<file path="src/rtl/simmem_pkg.sv">
// Shared definitions for the simulated-memory response path.
// Holds the sizing defaults used by both the release scheduler and the
// linked-list response bank, plus the delay-slot state record.
package simmem_pkg;

  localparam int unsigned IDWidth     = 4;
  localparam int unsigned NumSlots    = 8;
  localparam int unsigned DelayWidth  = 8;
  localparam int unsigned CreditWidth = 6;
  localparam int unsigned NumIds      = 2 ** IDWidth;

  // One delay slot: a request waiting for its delay to elapse.
  typedef struct packed {
    logic                  valid;
    logic [IDWidth-1:0]    id;
    logic [DelayWidth-1:0] cnt;
  } slot_t;

endpackage

</file>
<file path="src/rtl/simmem_delay_slot.sv">
// One delay slot of the release scheduler.
// A free slot captures (id, delay) on load_i. A valid slot counts down one
// per cycle; in the cycle its counter is zero it raises expire_o and goes
// invalid at the following edge.
// Ports:
//   clk_i, rst_i    clock, synchronous active-high reset
//   load_i          capture load_id_i/load_delay_i (only honoured when free)
//   load_id_i       ID of the request being loaded
//   load_delay_i    delay of the request being loaded
//   valid_o         slot currently holds a request
//   id_o            ID held by the slot
//   expire_o        slot expires this cycle (valid and counter at zero)
module simmem_delay_slot
  import simmem_pkg::*;
(
  input  logic                  clk_i,
  input  logic                  rst_i,
  input  logic                  load_i,
  input  logic [IDWidth-1:0]    load_id_i,
  input  logic [DelayWidth-1:0] load_delay_i,
  output logic                  valid_o,
  output logic [IDWidth-1:0]    id_o,
  output logic                  expire_o
);

  slot_t slot_q;
  slot_t slot_d;

  assign valid_o  = slot_q.valid;
  assign id_o     = slot_q.id;
  assign expire_o = slot_q.valid && (slot_q.cnt == '0);

  // An expiring slot still reads as valid this cycle, so it cannot be
  // reloaded until the next one.
  always_comb begin
    slot_d = slot_q;
    if (slot_q.valid) begin
      if (expire_o) begin
        slot_d.valid = 1'b0;
      end else begin
        slot_d.cnt = slot_q.cnt - DelayWidth'(1);
      end
    end else if (load_i) begin
      slot_d.valid = 1'b1;
      slot_d.id    = load_id_i;
      slot_d.cnt   = load_delay_i;
    end
  end

  always_ff @(posedge clk_i) begin
    if (rst_i) begin
      slot_q <= '0;
    end else begin
      slot_q <= slot_d;
    end
  end

endmodule

</file>
<file path="src/rtl/simmem_release_scheduler.sv">
// Release scheduler for the simulated-memory response bank.
// Each accepted request waits in a delay slot; when it expires it turns
// into a release credit for its ID. release_en_o[id] is high while that ID
// holds a credit; every response the bank reports on the consume port
// spends one credit.
// Handshake: a request transfers in a cycle where req_valid_i and
// req_ready_o are both high; req_ready_o never depends on req_valid_i, and
// the offer may change freely while ready is low. consume_valid_i is a
// single-cycle report with no back-pressure.
// Ports:
//   clk_i, rst_i      clock, synchronous active-high reset
//   req_valid_i       new request offered
//   req_ready_o       a slot is free and the ID is not saturated
//   req_id_i          request ID
//   req_delay_i       request delay in cycles
//   consume_valid_i   bank emitted one response this cycle
//   consume_id_i      ID of that response
//   release_en_o      per-ID release enable (credit nonzero)
//   busy_o            any slot valid or any credit nonzero
module simmem_release_scheduler
  import simmem_pkg::*;
(
  input  logic                  clk_i,
  input  logic                  rst_i,
  input  logic                  req_valid_i,
  output logic                  req_ready_o,
  input  logic [IDWidth-1:0]    req_id_i,
  input  logic [DelayWidth-1:0] req_delay_i,
  input  logic                  consume_valid_i,
  input  logic [IDWidth-1:0]    consume_id_i,
  output logic [NumIds-1:0]     release_en_o,
  output logic                  busy_o
);

  logic [NumSlots-1:0] slot_valid;
  logic [NumSlots-1:0] slot_expire;
  logic [NumSlots-1:0] slot_load;
  logic [IDWidth-1:0]  slot_id [NumSlots];

  logic [NumSlots-1:0] free_onehot;
  logic                any_free;
  logic                accept;

  // Outstanding counts pending slots plus credits, so credit <= outstanding
  // and neither counter can overflow once outstanding is capped.
  logic [CreditWidth-1:0] credit_q [NumIds];
  logic [CreditWidth-1:0] credit_d [NumIds];
  logic [CreditWidth-1:0] outst_q  [NumIds];
  logic [CreditWidth-1:0] outst_d  [NumIds];
  logic [CreditWidth-1:0] n_exp    [NumIds];
  logic [NumIds-1:0]      cons_hit;
  logic [NumIds-1:0]      acc_hit;
  logic [NumIds-1:0]      credit_nz;

  // Lowest-index free slot.
  always_comb begin
    free_onehot = '0;
    any_free    = 1'b0;
    for (int s = 0; s < NumSlots; s++) begin
      if (!slot_valid[s] && !any_free) begin
        free_onehot[s] = 1'b1;
        any_free       = 1'b1;
      end
    end
  end

  assign req_ready_o = !rst_i && any_free && (outst_q[req_id_i] != '1);
  assign accept      = req_valid_i && req_ready_o;
  assign slot_load   = {NumSlots{accept}} & free_onehot;

  for (genvar s = 0; s < NumSlots; s++) begin : g_slot
    simmem_delay_slot u_slot (
      .clk_i        (clk_i),
      .rst_i        (rst_i),
      .load_i       (slot_load[s]),
      .load_id_i    (req_id_i),
      .load_delay_i (req_delay_i),
      .valid_o      (slot_valid[s]),
      .id_o         (slot_id[s]),
      .expire_o     (slot_expire[s])
    );
  end

  // Number of slots of each ID expiring this cycle.
  always_comb begin
    n_exp = '{default: '0};
    for (int x = 0; x < NumIds; x++) begin
      for (int s = 0; s < NumSlots; s++) begin
        if (slot_expire[s] && (slot_id[s] == IDWidth'(x))) begin
          n_exp[x] = n_exp[x] + CreditWidth'(1);
        end
      end
    end
  end

  // A consume against an empty credit is a protocol error and is ignored.
  always_comb begin
    cons_hit = '0;
    acc_hit  = '0;
    if (consume_valid_i && (credit_q[consume_id_i] != '0)) begin
      cons_hit[consume_id_i] = 1'b1;
    end
    if (accept) begin
      acc_hit[req_id_i] = 1'b1;
    end
  end

  always_comb begin
    credit_d = credit_q;
    outst_d  = outst_q;
    for (int x = 0; x < NumIds; x++) begin
      credit_d[x] = credit_q[x] + n_exp[x] - CreditWidth'(cons_hit[x]);
      outst_d[x]  = outst_q[x] + CreditWidth'(acc_hit[x]) - CreditWidth'(cons_hit[x]);
    end
  end

  always_ff @(posedge clk_i) begin
    if (rst_i) begin
      credit_q <= '{default: '0};
      outst_q  <= '{default: '0};
    end else begin
      credit_q <= credit_d;
      outst_q  <= outst_d;
    end
  end

  always_comb begin
    credit_nz = '0;
    for (int x = 0; x < NumIds; x++) begin
      credit_nz[x] = (credit_q[x] != '0);
    end
  end

  assign release_en_o = rst_i ? '0 : credit_nz;
  assign busy_o       = !rst_i && ((|slot_valid) || (|credit_nz));

  consume_has_credit: assert property (
    @(posedge clk_i) disable iff (rst_i)
    consume_valid_i |-> (credit_q[consume_id_i] != '0)
  );

endmodule

</file>
<file path="config.mk">
export PLATFORM = asap7
export DESIGN_NAME = simmem_release_scheduler
export DESIGN_NICKNAME = d
export VERILOG_FILES = /design/src/rtl/simmem_pkg.sv /design/src/rtl/simmem_delay_slot.sv /design/src/rtl/simmem_release_scheduler.sv
export SDC_FILE = /design/constraint.sdc
export NUM_CORES = 1
export LEC_CHECK = 0
export ABC_AREA = 1
export BUFFER_PORTS_ARGS = -buffer_cell BUFx2_ASAP7_75t_R
export CAP_MARGIN = 40
export CORE_UTILIZATION = 65
export CORNER = TC
export DETAILED_ROUTE_END_ITERATION = 10
export PLACE_DENSITY = 0.81
export SLEW_MARGIN = 25
export SYNTH_ARGS = -nofsm -noshare
export SYNTH_HDL_FRONTEND = slang
export SYNTH_SLANG_ARGS = --single-unit
</file>
<file path="constraint.sdc">
# times in ps, capacitances in fF
create_clock -name clk_i -period 1540 [get_ports clk_i]
set_input_delay 462 -clock clk_i [delete_from_list [all_inputs] [get_ports clk_i]]
set_output_delay 462 -clock clk_i [all_outputs]
set_load 1 [all_outputs]
</file>
Yosys cells after proc, flatten, opt, wreduce, memory -nomap -nowiden. Index checks and enable logic that the tools add are counted.

Flip-flop bits (word level): 296. Bits in latches: 0. Memory bits (writable): 0. ROM bits: 0. Bits of input ports: 20. Output and inout port bits: 18. Word-level logic and storage cells: 806. Memories kept: 0.

$add $sub $neg: 184. Multiply operators: 0. Div/mod/pow operators: 0. Order comparisons: 6. Equality and inequality tests: 129. Shifts and indexed selects: 0. Multiplexer cells: 196. Bitwise logic cells: 11. Reductions and logical operators: 224.

Operator list (number): $mux 6 (116); $add 6x1->6 const B (112); $eq 4x4->1 const B (64); $sub 6x1->6 (32); $logic_and 1x1->1 (150); $eq 4x3->1 const B (32); $mux 8 (16); $mux 13 (8); $reduce_bool 6->1 (17); $add 6x1->6 (16); $add 6x6->6 (16); $eq 4x2->1 const B (16); $logic_not 8->1 (8); $sub 8x1->8 const B (8); $mux 1 (49); $bmux 6 s4 (2); $mux 16 (3); $eq 4x1->1 const B (8); $logic_not 4->1 (8); $reduce_and 2->1 (16); $ne 2x2->1 const B (8); $reduce_bool 2->1 (8); $reduce_or 16->1 (1); $logic_not 1->1 (14); 10 further kinds (22).

Logic depth before layout (Yosys ltp). Gate-level depths: netlist of run 1.

Word-level depth: 27. Mapped depth: 27. Mapped depth without buffers: 26.

Cells and area by module. A second synthesis of run 1 with hierarchy kept.

Cells, all modules: 3263. Area, all modules: 380.115 um^2.

Modules (own cells, without submodules): simmem_release_scheduler (instances 1, cells an instance 2383, area an instance 279.921 um^2, sequential area each 55.987 um^2); simmem_delay_slot (instances 8, cells an instance 110, area an instance 12.524 um^2, sequential area each 3.791 um^2).

Least setup slack after synthesis of run 1. OpenSTA, ideal clock, no wires.

Path type: input port to output port. From: input req_id_i[3]. To: output req_ready_o. Arrival time: 653.4 ps. Data required time: 1078.0 ps. Setup slack: 424.6 ps. Stages: 10. Buffers on the path: 1. Path through: BUFx3 -> INVx2 -> NOR2x1 -> INVx1 -> AOI21x1 -> NOR2x1 -> NAND2x1 -> NAND2x1 -> NOR2x1 -> AOI21x1.

Word-level cells in the longest chain between the ends: 6.

Ends and longest elaborated chain: start: declaration (line simmem_release_scheduler.sv:27) `input logic [IDWidth-1:0] req_id_i,`; $not 4->5 (implied by the code) (line simmem_release_scheduler.sv:67) `assign req_ready_o = !rst_i && any_free && (outst_q[req_id_i] != '1);`; $bmux 6 s4 (line simmem_release_scheduler.sv:67); $mux 6 (implied by the code) (2 in series) (line simmem_release_scheduler.sv:67); $ne 6x6->1 (line simmem_release_scheduler.sv:67); $logic_and 1x1->1 (line simmem_release_scheduler.sv:67); end: declaration (line simmem_release_scheduler.sv:26) `output logic req_ready_o,`.

No other way between the ends. The select of a mux whose other input is x is not followed.

Worst setup path in the final report of run 1.
From: input req_id_i[0]. To: output req_ready_o.

Same word-level chain as after synthesis.

==> impl_metrics.toml, run 1 <==
[outcome]
status = "completed"

[floorplanning]
num_io_pins = 38
die_h_um = 26.3
die-area_sq_um = 689
initial_utilization = 0.658
dieWidth_um = 26.3
core_sq_um = 581
row_count = 89

[synthesis]
synth-xor-area-share = 0.0923
synth_comb_area_leader = "simple AND/OR/NAND/NOR gates"
synth_warnings = 1
ys_seq_area_frac = 0.226
syn_area_per_cell_sq_um = 0.116
yosys.area_share.simple = 0.316
syn-cell-area_sq_um = 382
synth_compound_area_frac = 0.221
synth_fp_nets = 3433
synth-seq-cells = 296
yosys.area_share.adder = 0.0622
synth_cells = 3301
synth.distinct_cells = 40

[timing]
skew_ps = 9.84
hold_viol = 0
slew-limit-headroom = 0.317
fin_crit_ps = 1400
tns_ps = 0
finalCritPeriodShare = 0.909
rsz0062_at_grt = "false"
worst_pin_slew_ps = 219
final_max_slew_viol_count = 0
fmax_mhz = 714
setup_viol = 0

[pwr]
worst_ir_drop_vdd_mv = 1.09
p_leak_uw = 0.382
power-per-cell-area_nw_per_um2 = 1950

[place]
io_buffers = 37
place_congestion = 0.634
place_area_sq_um = 381
dp.cells = 3398
hpwl_um = 6510

[cts]
cts_tree = "done"
clock_tree.buffer_depth = 3
root_buffer = "BUFx8"
postCtsResizedCells = 0
cts_made_buffers = 19
cts_hold_buf = 0
htree_levels = 1
clk_pin_slew_ps = 16
postCtsSetupBuffers = 0
clk_latency_ps = 91
clock_sinks = 296

[layout]
ff_latch_area_sq_um = 86.3
multi_input_area_sq_um = 264
drive_gt1_frac = 0.232
syn2layout_area_growth_pct = 1.67
stdcell_count = 3431
fillers = 2940
fin_area_sq_um = 389
antennaDiodeCount = 0
final_nets = 3373

[critical_path]
crit_type = "in -> out"
cp_num_cells = 10
crit_arrival_ps = 938
reg2reg_depth = 19
cp_num_buf_inv = 3
path_max_fanout = 20
regToRegStartpoint = "g_slot[0].u_slot.valid_o$_SDFF_PP0_"
cp.required_ps = 1078
cp_slowest_cell = "INVx1"
cp_slowest_stage_delay_ps = 120
r2r_setup_slack_ps = 503
worstPathCellList = "BUFx2 > NAND2x2 > INVx1 > AO22x1 > OAI21x1 > NAND2x1 > NOR2x1 > NOR2x1 > AOI21x1 > BUFx2"
end_kind = "output port"
path_delay_family = "buffers and inverters"
r2r_end = "credit_q[52]$_SDFF_PP0_"
start_kind = "input pin"

[grt]
gr-total-overflow = 0
grt_pass1_wl_um = 12600
grt_start_max_net_pins = 73
grt_pass1_vias = 24994
grt.total_usage = 0.138

[detailed_routing]
drt-initial-drc-count = 574
wl_per_cell_um = 2.34
routed_wl_um = 8040
drcViolationCount = 0
via_count = 27145
antenna_left = 0
firstDrtPassIters = 4
viasPerCell = 7.91

[hold_path]
hold_class = "reg -> reg"
whs_path_depth = 2
hold_path_startpoint = "credit_q[60]$_SDFF_PP0_"
min_to = "credit_q[60]$_SDFF_PP0_"

[run]
max_cap_violations = 0
==> cell families after synthesis <==
family / count (synthesis)
flip-flops: 296
buffers and inverters: 623
adder cells (fa/ha/maj): 119
AO/OA/AOI/OAI: 745
AND/OR/NAND/NOR: 1298
XOR/XNOR: 220
==> report_power, final <==
part	internal (uW)	switching, uW	total, uW
clock network	98.6	86.8	185
registers	273	30.5	304
logic	130	140	270
total	501	257	759
==> layer usage <==
metal | vias up | routed length, um | global-route usage
M1 | 10285 | - | -
M2 | 15112 | 2910 | 0.329
M3 | 1661 | 4070 | 0.291
M4 | 85 | 944 | 0.0295
M5 | 2 | 121 | 0.0144
M6 | 0 | 3 | 0
M7 | - | 0 | 0
==> worst max-delay path by stage <==
stage,from,end,slack (ps)
finish,req_id_i[0],req_ready_o,140
global route,req_id_i[0],req_ready_o,132
CTS,req_id_i[0],req_ready_o,154
detailed placement,req_id_i[0],req_ready_o,156
global placement,req_id_i[0],req_ready_o,166
floorplan,req_id_i[3],req_ready_o,425
==> synthesized netlist by cell type (all sizes together) <==
master	n	area, sq um
NOR3	13	2.22
OR5	4	0.467
OR2	17	1.49
AOI21	180	21.0
AND3	154	13.5
OA22	8	1.17
OR3	89	7.79
AO21	108	9.45
BUF	122	9.67
INV	501	22.1
NAND2	297	26.3
OAI22	43	6.27
OR4	9	0.919
FA	112	22.9
AOI22	37	5.39
AND4	35	3.57
AND2	214	18.7
MAJ	7	0.919
DFFHQN	296	86.3
XNOR2	47	7.54
AO22	23	3.02
AND5	6	0.700
AO32	7	0.816
OA21	170	17.4
AOI211	4	0.700
XOR2	173	27.7
NOR2	399	35.5
OAI21	144	16.8
OA211	21	2.45
NAND3	61	9.78
==> worst register-to-register path, delay by kind of cell, from the launching register on <==
family / cells / stage delay (ps)
buffers and inverters: 5 / 147
adders and majority gates: 5 / 369
AOI/OAI and AO/OA: 1 / 42
and+or+nand+nor: 8 / 395
DFF: 1 / 66
==> registers in the layout (all words and copies together), names as in the netlist <==
register               count
g_slot.u_slot.valid_o      8
g_slot.u_slot.slot_q      64
g_slot.u_slot.id_o        32
credit_q                  96
outst_q                   96
==> final cells by class <==
cell class | instances | area share
Clock inverter | 8 | 0.00176
Multi-Input combinational cell | 2382 | 0.680
Inverter | 501 | 0.0570
Sequential cell | 296 | 0.222
Clock buffer | 25 | 0.0180
Tap cell | 178 | 0.0133
Timing Repair Buffer | 41 | 0.00810
==> cells in the final DEF (no fill, tap or decap), types with 43 or more instances in the layout <==
| cell | count |
|---|---|
| AND3x1 | 154 |
| NAND2x1 | 292 |
| DFFHQNx1 | 296 |
| FAx1 | 112 |
| NOR2x1 | 389 |
| OR3x1 | 89 |
| OA21x2 | 170 |
| AND2x2 | 214 |
| XNOR2x2 | 47 |
| OAI21x1 | 144 |
| XOR2x2 | 173 |
| OAI22x1 | 43 |
| INVx1 | 494 |
| AOI21x1 | 180 |
| NAND3x1 | 61 |
| AO21x1 | 108 |
==> through the flow <==
stage / total power, uW / setup slack, ps / util / hold WS [ps]
floorplan: 547 / 425 / - / 61.6
global placement: 574 / 166 / 0.656 / 65.2
detailed placement: 579 / 156 / 0.656 / 67.1
CTS: 759 / 154 / 0.669 / 67.1
global route: 778 / 132 / 0.669 / 68.9
finish: 759 / 140 / 0.669 / 66.9
Note: power is estimated with default switching activity, not from simulation.
==> run 2: changes to the inputs <==
- ABC_AREA: 1 -> unset
==> run 2 against run 1 <==
Against the previous run:
- synthesized cell count down 16%
- hold slack worse by 3.8 ps
- count of clock-buffer cells in the layout rose by 4
- clock skew grew 1.1 ps
- combinational power decreased by 8.9%
- worst setup slack better by 71 ps
- sequential share of layout area up 2.0 points
==> impl_metrics.toml, run 2 <==
[outcome]
status = "completed"

[critical_path]
crit_type = "in -> out"
worstPathCellList = "BUFx2 > INVx2 > AO21x1 > OR3x1 > AO221x1 > AO221x1 > AND3x1 > BUFx2"
cp_num_buf_inv = 3
cp.required_ps = 1078
cp_slowest_stage_delay_ps = 126
path_max_fanout = 56
start_kind = "input pin"
end_kind = "output port"
crit_arrival_ps = 867
cp_slowest_cell = "INVx2"
path_delay_family = "buffers and inverters"

[synthesis]
synth-seq-cells = 296
ys_top_cells_by_count = "AND2x2 (319), DFFHQNx1 (296), XNOR2x2 (256)"
synth_ff_type = "DFFHQNx1"
synth_top_area_share = 0.247
synth.distinct_cells = 47
ys_seq_area_frac = 0.247
yosysTopAreaCell = "DFFHQNx1"
syn-cell-area_sq_um = 350
syn_area_per_cell_sq_um = 0.126
synth_cells = 2781
yosys.cell_count.top_type = "AND2x2"
synth_top_cells_by_area = "DFFHQNx1 (25%), XNOR2x2 (12%), AND2x2 (8.0%), FAx1 (6.5%), NOR2x1 (5.0%)"
synth-async-reset-ratio = 0
synth_fp_nets = 2913
synth_warnings = 1

[hold_path]
hold_class = "reg -> reg"

[timing]
fmax_mhz = 752
final_max_slew_viol_count = 0
slew-limit-headroom = 0.333
finalCritPeriodShare = 0.863
hold_viol = 0
fin_crit_ps = 1329
skew_ps = 10.9
rsz0062_at_grt = "false"
hold-worst-slack_ps = 63.1
worst_pin_slew_ps = 213
tns_ps = 0
setup_viol = 0

[pwr]
pwr-share-clk = 0.253
power-per-cell-area_nw_per_um2 = 2010
pwr-share-seq = 0.405
power_uw = 719
p_sw_uw = 213
p_comb_frac = 0.342
p_leak_uw = 0.364
worst_ir_drop_vdd_mv = 0.851
switching_share = 0.296
p_int_uw = 506

[floorplanning]
num_io_pins = 38
dieWidth_um = 25.2
die_h_um = 25.2
row_count = 85
die-area_sq_um = 635
initial_utilization = 0.659
core_sq_um = 530

[layout]
drive_gt1_frac = 0.366
ff_latch_area_sq_um = 86.3
final_cell_mix = "AND2x2 (319), DFFHQNx1 (296), XNOR2x2 (256), INVx1 (222), NOR2x1 (199)"
multi_input_area_sq_um = 244
reg_top3 = "credit_q x96, outst_q x96, g_slot.u_slot.slot_q x64"
stdcell_count = 2910
final_nets = 2860
antennaDiodeCount = 0
final_common_cell = "AND2x2"
syn2layout_area_growth_pct = 2.13
fillers = 2639

[detailed_routing]
drt-initial-drc-count = 656
firstDrtPassIters = 4
wl_m3_um = 3620
antenna_left = 0
wl_per_cell_um = 2.51
routed_wl_um = 7290
drcViolationCount = 0
via_count = 24439
dr_wl_m4_um = 874
drt-m2-wl_um = 2620
viasPerCell = 8.40

[grt]
grt.total_usage = 0.135
gr-total-overflow = 0
grt_pass1_wl_um = 11300
grt_pass1_vias = 21822
grt_start_max_net_pins = 57

[cts]
clock_sinks = 296
cts_hold_buf = 0
postCtsResizedCells = 0
root_buffer = "BUFx8"
cts_made_buffers = 19
htree_levels = 1
clk_latency_ps = 93
postCtsSetupBuffers = 0
cts_tree = "done"
clk_pin_slew_ps = 16
clock_tree.buffer_depth = 3

[run]
max_cap_violations = 0

[place]
io_buffers = 37
dp.cells = 2875
place_congestion = 0.660
hpwl_um = 5650
==> run 2: logic make-up after synthesis <==
logic type / share of synthesized area
flip-flops: 0.247
adder cells (fa/ha/maj): 0.0767
AND/OR/NAND/NOR: 0.319
AO/OA/AOI/OAI: 0.140
buffers and inverters: 0.0542
XOR/XNOR: 0.163
==> run 2: power by group through the flow <==
stage	combinational [uW]	clock (uW)	sequential (uW)
global route	256	189	293
global placement	240	0	298
CTS	245	183	291
detailed placement	244	0	299
finish	246	182	291
floorplan	222	0	294
==> run 2: final timing paths <==
path                                                start                                 endpoint  slack [ps]  cells past startpoint
setup / recovery                              req_id_i[1]                              req_ready_o         211                      8
setup reg to reg      g_slot[0].u_slot.valid_o$_SDFF_PP0_                  credit_q[52]$_SDFF_PP0_         532                     20
hold reg to reg   g_slot[0].u_slot.slot_q[4]$_SDFFE_PP0P_  g_slot[0].u_slot.slot_q[4]$_SDFFE_PP0P_          63                      1
hold / removal    g_slot[0].u_slot.slot_q[4]$_SDFFE_PP0P_  g_slot[0].u_slot.slot_q[4]$_SDFFE_PP0P_          63                      1
==> run 2: layout make-up <==
class | instances | share of cell area
repair buffers | 45 | 0.0112
clock buffers | 29 | 0.0198
inverters | 225 | 0.0278
flip-flops and latches | 296 | 0.242
multi-input cells | 2141 | 0.684
well taps | 170 | 0.0139
clock inverters | 4 | 0.00122
==> run 2: metal layers <==
layer  vias up  global-route usage  share of wire
M5           7              0.0225          0.023
M2       13556               0.324           0.36
M7           -                   0              0
M1        9062                   -              -
M6           2                   0        0.00055
M3        1687               0.280           0.50
M4         125              0.0275           0.12
==> run 2: through the flow <==
step	area, sq um	worst slack (ps)	util
2_1_floorplan	350	421	-
3_3_place_gp	349	221	0.657
3_5_place_dp	349	215	0.658
4_1_cts	357	214	0.672
5_1_grt	357	194	0.673
6_report	357	211	0.673
==> run 3: changes to the inputs <==
--- a/config.mk
+++ b/config.mk
@@ -11,5 +11,6 @@
 export CORNER = TC
 export DETAILED_ROUTE_END_ITERATION = 10
-export PLACE_DENSITY = 0.81
+export HOLD_SLACK_MARGIN = 10.0
+export PLACE_DENSITY = 0.94
 export SLEW_MARGIN = 25
 export SYNTH_ARGS = -nofsm -noshare
==> constraint.sdc (replaced) <==
# times in ps, capacitances in fF
create_clock -name clk_i -period 1540 [get_ports clk_i]
set_input_delay 77 -clock clk_i [delete_from_list [all_inputs] [get_ports clk_i]]
set_output_delay 77 -clock clk_i [all_outputs]
set_load 1 [all_outputs]
==> run 3 against run 2 <==
Against the previous run:
- first-iteration DRC count rose by 10%
- sequential power hardly changed
- via count is 1.1% higher
- core utilization up 0.091 points
- worst setup slack improved by 350 ps
- global-route usage barely moved
- sequential share of layout area about the same
- critical path depth increased by 12
- count of clock-buffer cells in the layout down 3
- fmax grew 35%
- total power grew 1.3%
- hold slack got worse by 29 ps
==> impl_metrics.toml, run 3 (synthesis results as in run 2) <==
[outcome]
status = "completed"

[floorplanning]
core_sq_um = 530
row_count = 85
num_io_pins = 38
dieWidth_um = 25.2
die_h_um = 25.2
die-area_sq_um = 635
initial_utilization = 0.659

[critical_path]
end_kind = "flip-flop"
r2r_end = "credit_q[52]$_SDFF_PP0_"
worstSetupStartpoint = "g_slot[0].u_slot.valid_o$_SDFF_PP0_"
cp.required_ps = 1617
r2r_setup_slack_ps = 556
start_kind = "flip-flop"
crit_type = "reg -> reg"
crit_arrival_ps = 1061
path_max_fanout = 14
regToRegStartpoint = "g_slot[0].u_slot.valid_o$_SDFF_PP0_"
reg2reg_depth = 20

[pwr]
p_sw_uw = 217
p_leak_uw = 0.364
power-per-cell-area_nw_per_um2 = 2040
switching_share = 0.297
p_int_uw = 512
pwr-share-clk = 0.260
p_comb_frac = 0.340
pwr-share-seq = 0.399
worst_ir_drop_vdd_mv = 1.01

[layout]
syn2layout_area_growth_pct = 2.27
final_cell_mix = "AND2x2 (319), DFFHQNx1 (296), XNOR2x2 (256), INVx1 (222), NOR2x1 (199)"
final_nets = 2860
reg_top3 = "credit_q x96, outst_q x96, g_slot.u_slot.slot_q x64"
drive_gt1_frac = 0.366
postLayoutCoreUtil = 0.674
antennaDiodeCount = 0
final_common_cell = "AND2x2"

[timing]
skew_ps = 9.17
fin_crit_ps = 984
setup_viol = 0
worst_pin_slew_ps = 231
finalCritPeriodShare = 0.639
tns_ps = 0
fmax_mhz = 1020
slew-limit-headroom = 0.277
hold_viol = 0
final_max_slew_viol_count = 0
rsz0062_at_grt = "false"

[place]
io_buffers = 37
hpwl_um = 5610
place_congestion = 0.665

[grt]
grt_pass1_vias = 22861
grt_pass1_wl_um = 11400
grt.total_usage = 0.135
gr-total-overflow = 0
grt_start_max_net_pins = 143

[hold_path]
hold_class = "in -> reg"
whs_path_depth = 3
hold_path_startpoint = "req_delay_i[7]"
min_to = "g_slot[5].u_slot.slot_q[7]$_SDFFE_PP0P_"

[detailed_routing]
drt-m2-wl_um = 2310
drcViolationCount = 0
wl_per_cell_um = 2.50
firstDrtPassIters = 6
drt-initial-drc-count = 722
routed_wl_um = 7280
viasPerCell = 8.49
antenna_left = 0
dr_wl_m4_um = 949
wl_m3_um = 3780
via_count = 24697

[cts]
postCtsSetupBuffers = 0
cts_made_buffers = 19
clock_sinks = 296
cts_hold_buf = 0
clock_tree.buffer_depth = 3
postCtsResizedCells = 0
clk_latency_ps = 90
htree_levels = 1
root_buffer = "BUFx8"
cts_tree = "done"
clk_pin_slew_ps = 16

[run]
max_cap_violations = 0
## run 3: cell types whose count changed in the layout (fill, tap and decap cells not counted), sizes merged
| cell | previous run | this run |
|---|---|---|
| INV | 229 | 231 |
| BUF | 74 | 71 |
| CKINVDC | 0 | 1 |
## run 3: worst max-delay path, stage by stage, from the launching register on
cell and delay [ps]:
DFFHQNx1 91, INVx1 64, AND5x1 74, INVx1 44
OR5x1 63, FAx1 53, INVx1 21, FAx1 65
AND3x1 37, INVx1 13, FAx1 121, NAND2x1 51
NOR3x1 30, XNOR2x2 44, XNOR2x2 42, FAx1 22
INVx1 18, FAx1 27, XNOR2x2 41, XNOR2x2 29
AND2x2 19
## run 3: per-stage QoR
stage | std cells | area (sq um) | setup slack [ps] | power [uW] | hold slack (ps)
5_1_grt | 2910 | 358 | 524 | 746 | 30.7
6_report | 2910 | 358 | 556 | 729 | 34.3
3_5_place_dp | 2877 | 349 | 568 | 545 | 62.0
4_1_cts | 2910 | 358 | 565 | 728 | 29.3
3_3_place_gp | 2875 | 349 | 587 | 537 | 62.0
2_1_floorplan | 2781 | 350 | 672 | 515 | 59.5
## run 3: per-layer routing
metal,GRT usage,vias to the layer above,share of wire
M7,0,-,0
M6,0,0,0.0018
M5,0.0285,2,0.031
M4,0.0270,165,0.13
M3,0.298,1894,0.52
M2,0.298,13570,0.32
M1,-,9066,-
## run 3: worst max-delay path by stage
stage                         endpoint  slack (ps)  cells past startpoint
6_report       credit_q[52]$_SDFF_PP0_         556                     20
5_1_grt        credit_q[52]$_SDFF_PP0_         524                     20
4_1_cts        credit_q[52]$_SDFF_PP0_         565                     20
3_5_place_dp   credit_q[52]$_SDFF_PP0_         568                     20
3_3_place_gp   credit_q[52]$_SDFF_PP0_         587                     20
2_1_floorplan  credit_q[52]$_SDFF_PP0_         672                     20
## run 3: area by class of cell
cell class	count	area, sq um
Timing Repair Buffer	45	3.88
Inverter	225	9.91
Multi-Input combinational cell	2141	244
Clock buffer	26	7.25
Clock inverter	7	0.875
Tap cell	170	4.96
Fill cell	2262	173
Sequential cell	296	86.3
## run 3: power by group through the flow
stage | Sequential [uW] | Clock, uW | Combinational [uW]
after floorplan | 294 | 0 | 222
after global placement | 297 | 0 | 240
after detailed placement | 298 | 0 | 246
after CTS | 291 | 190 | 248
after global routing | 292 | 196 | 258
final | 291 | 190 | 248
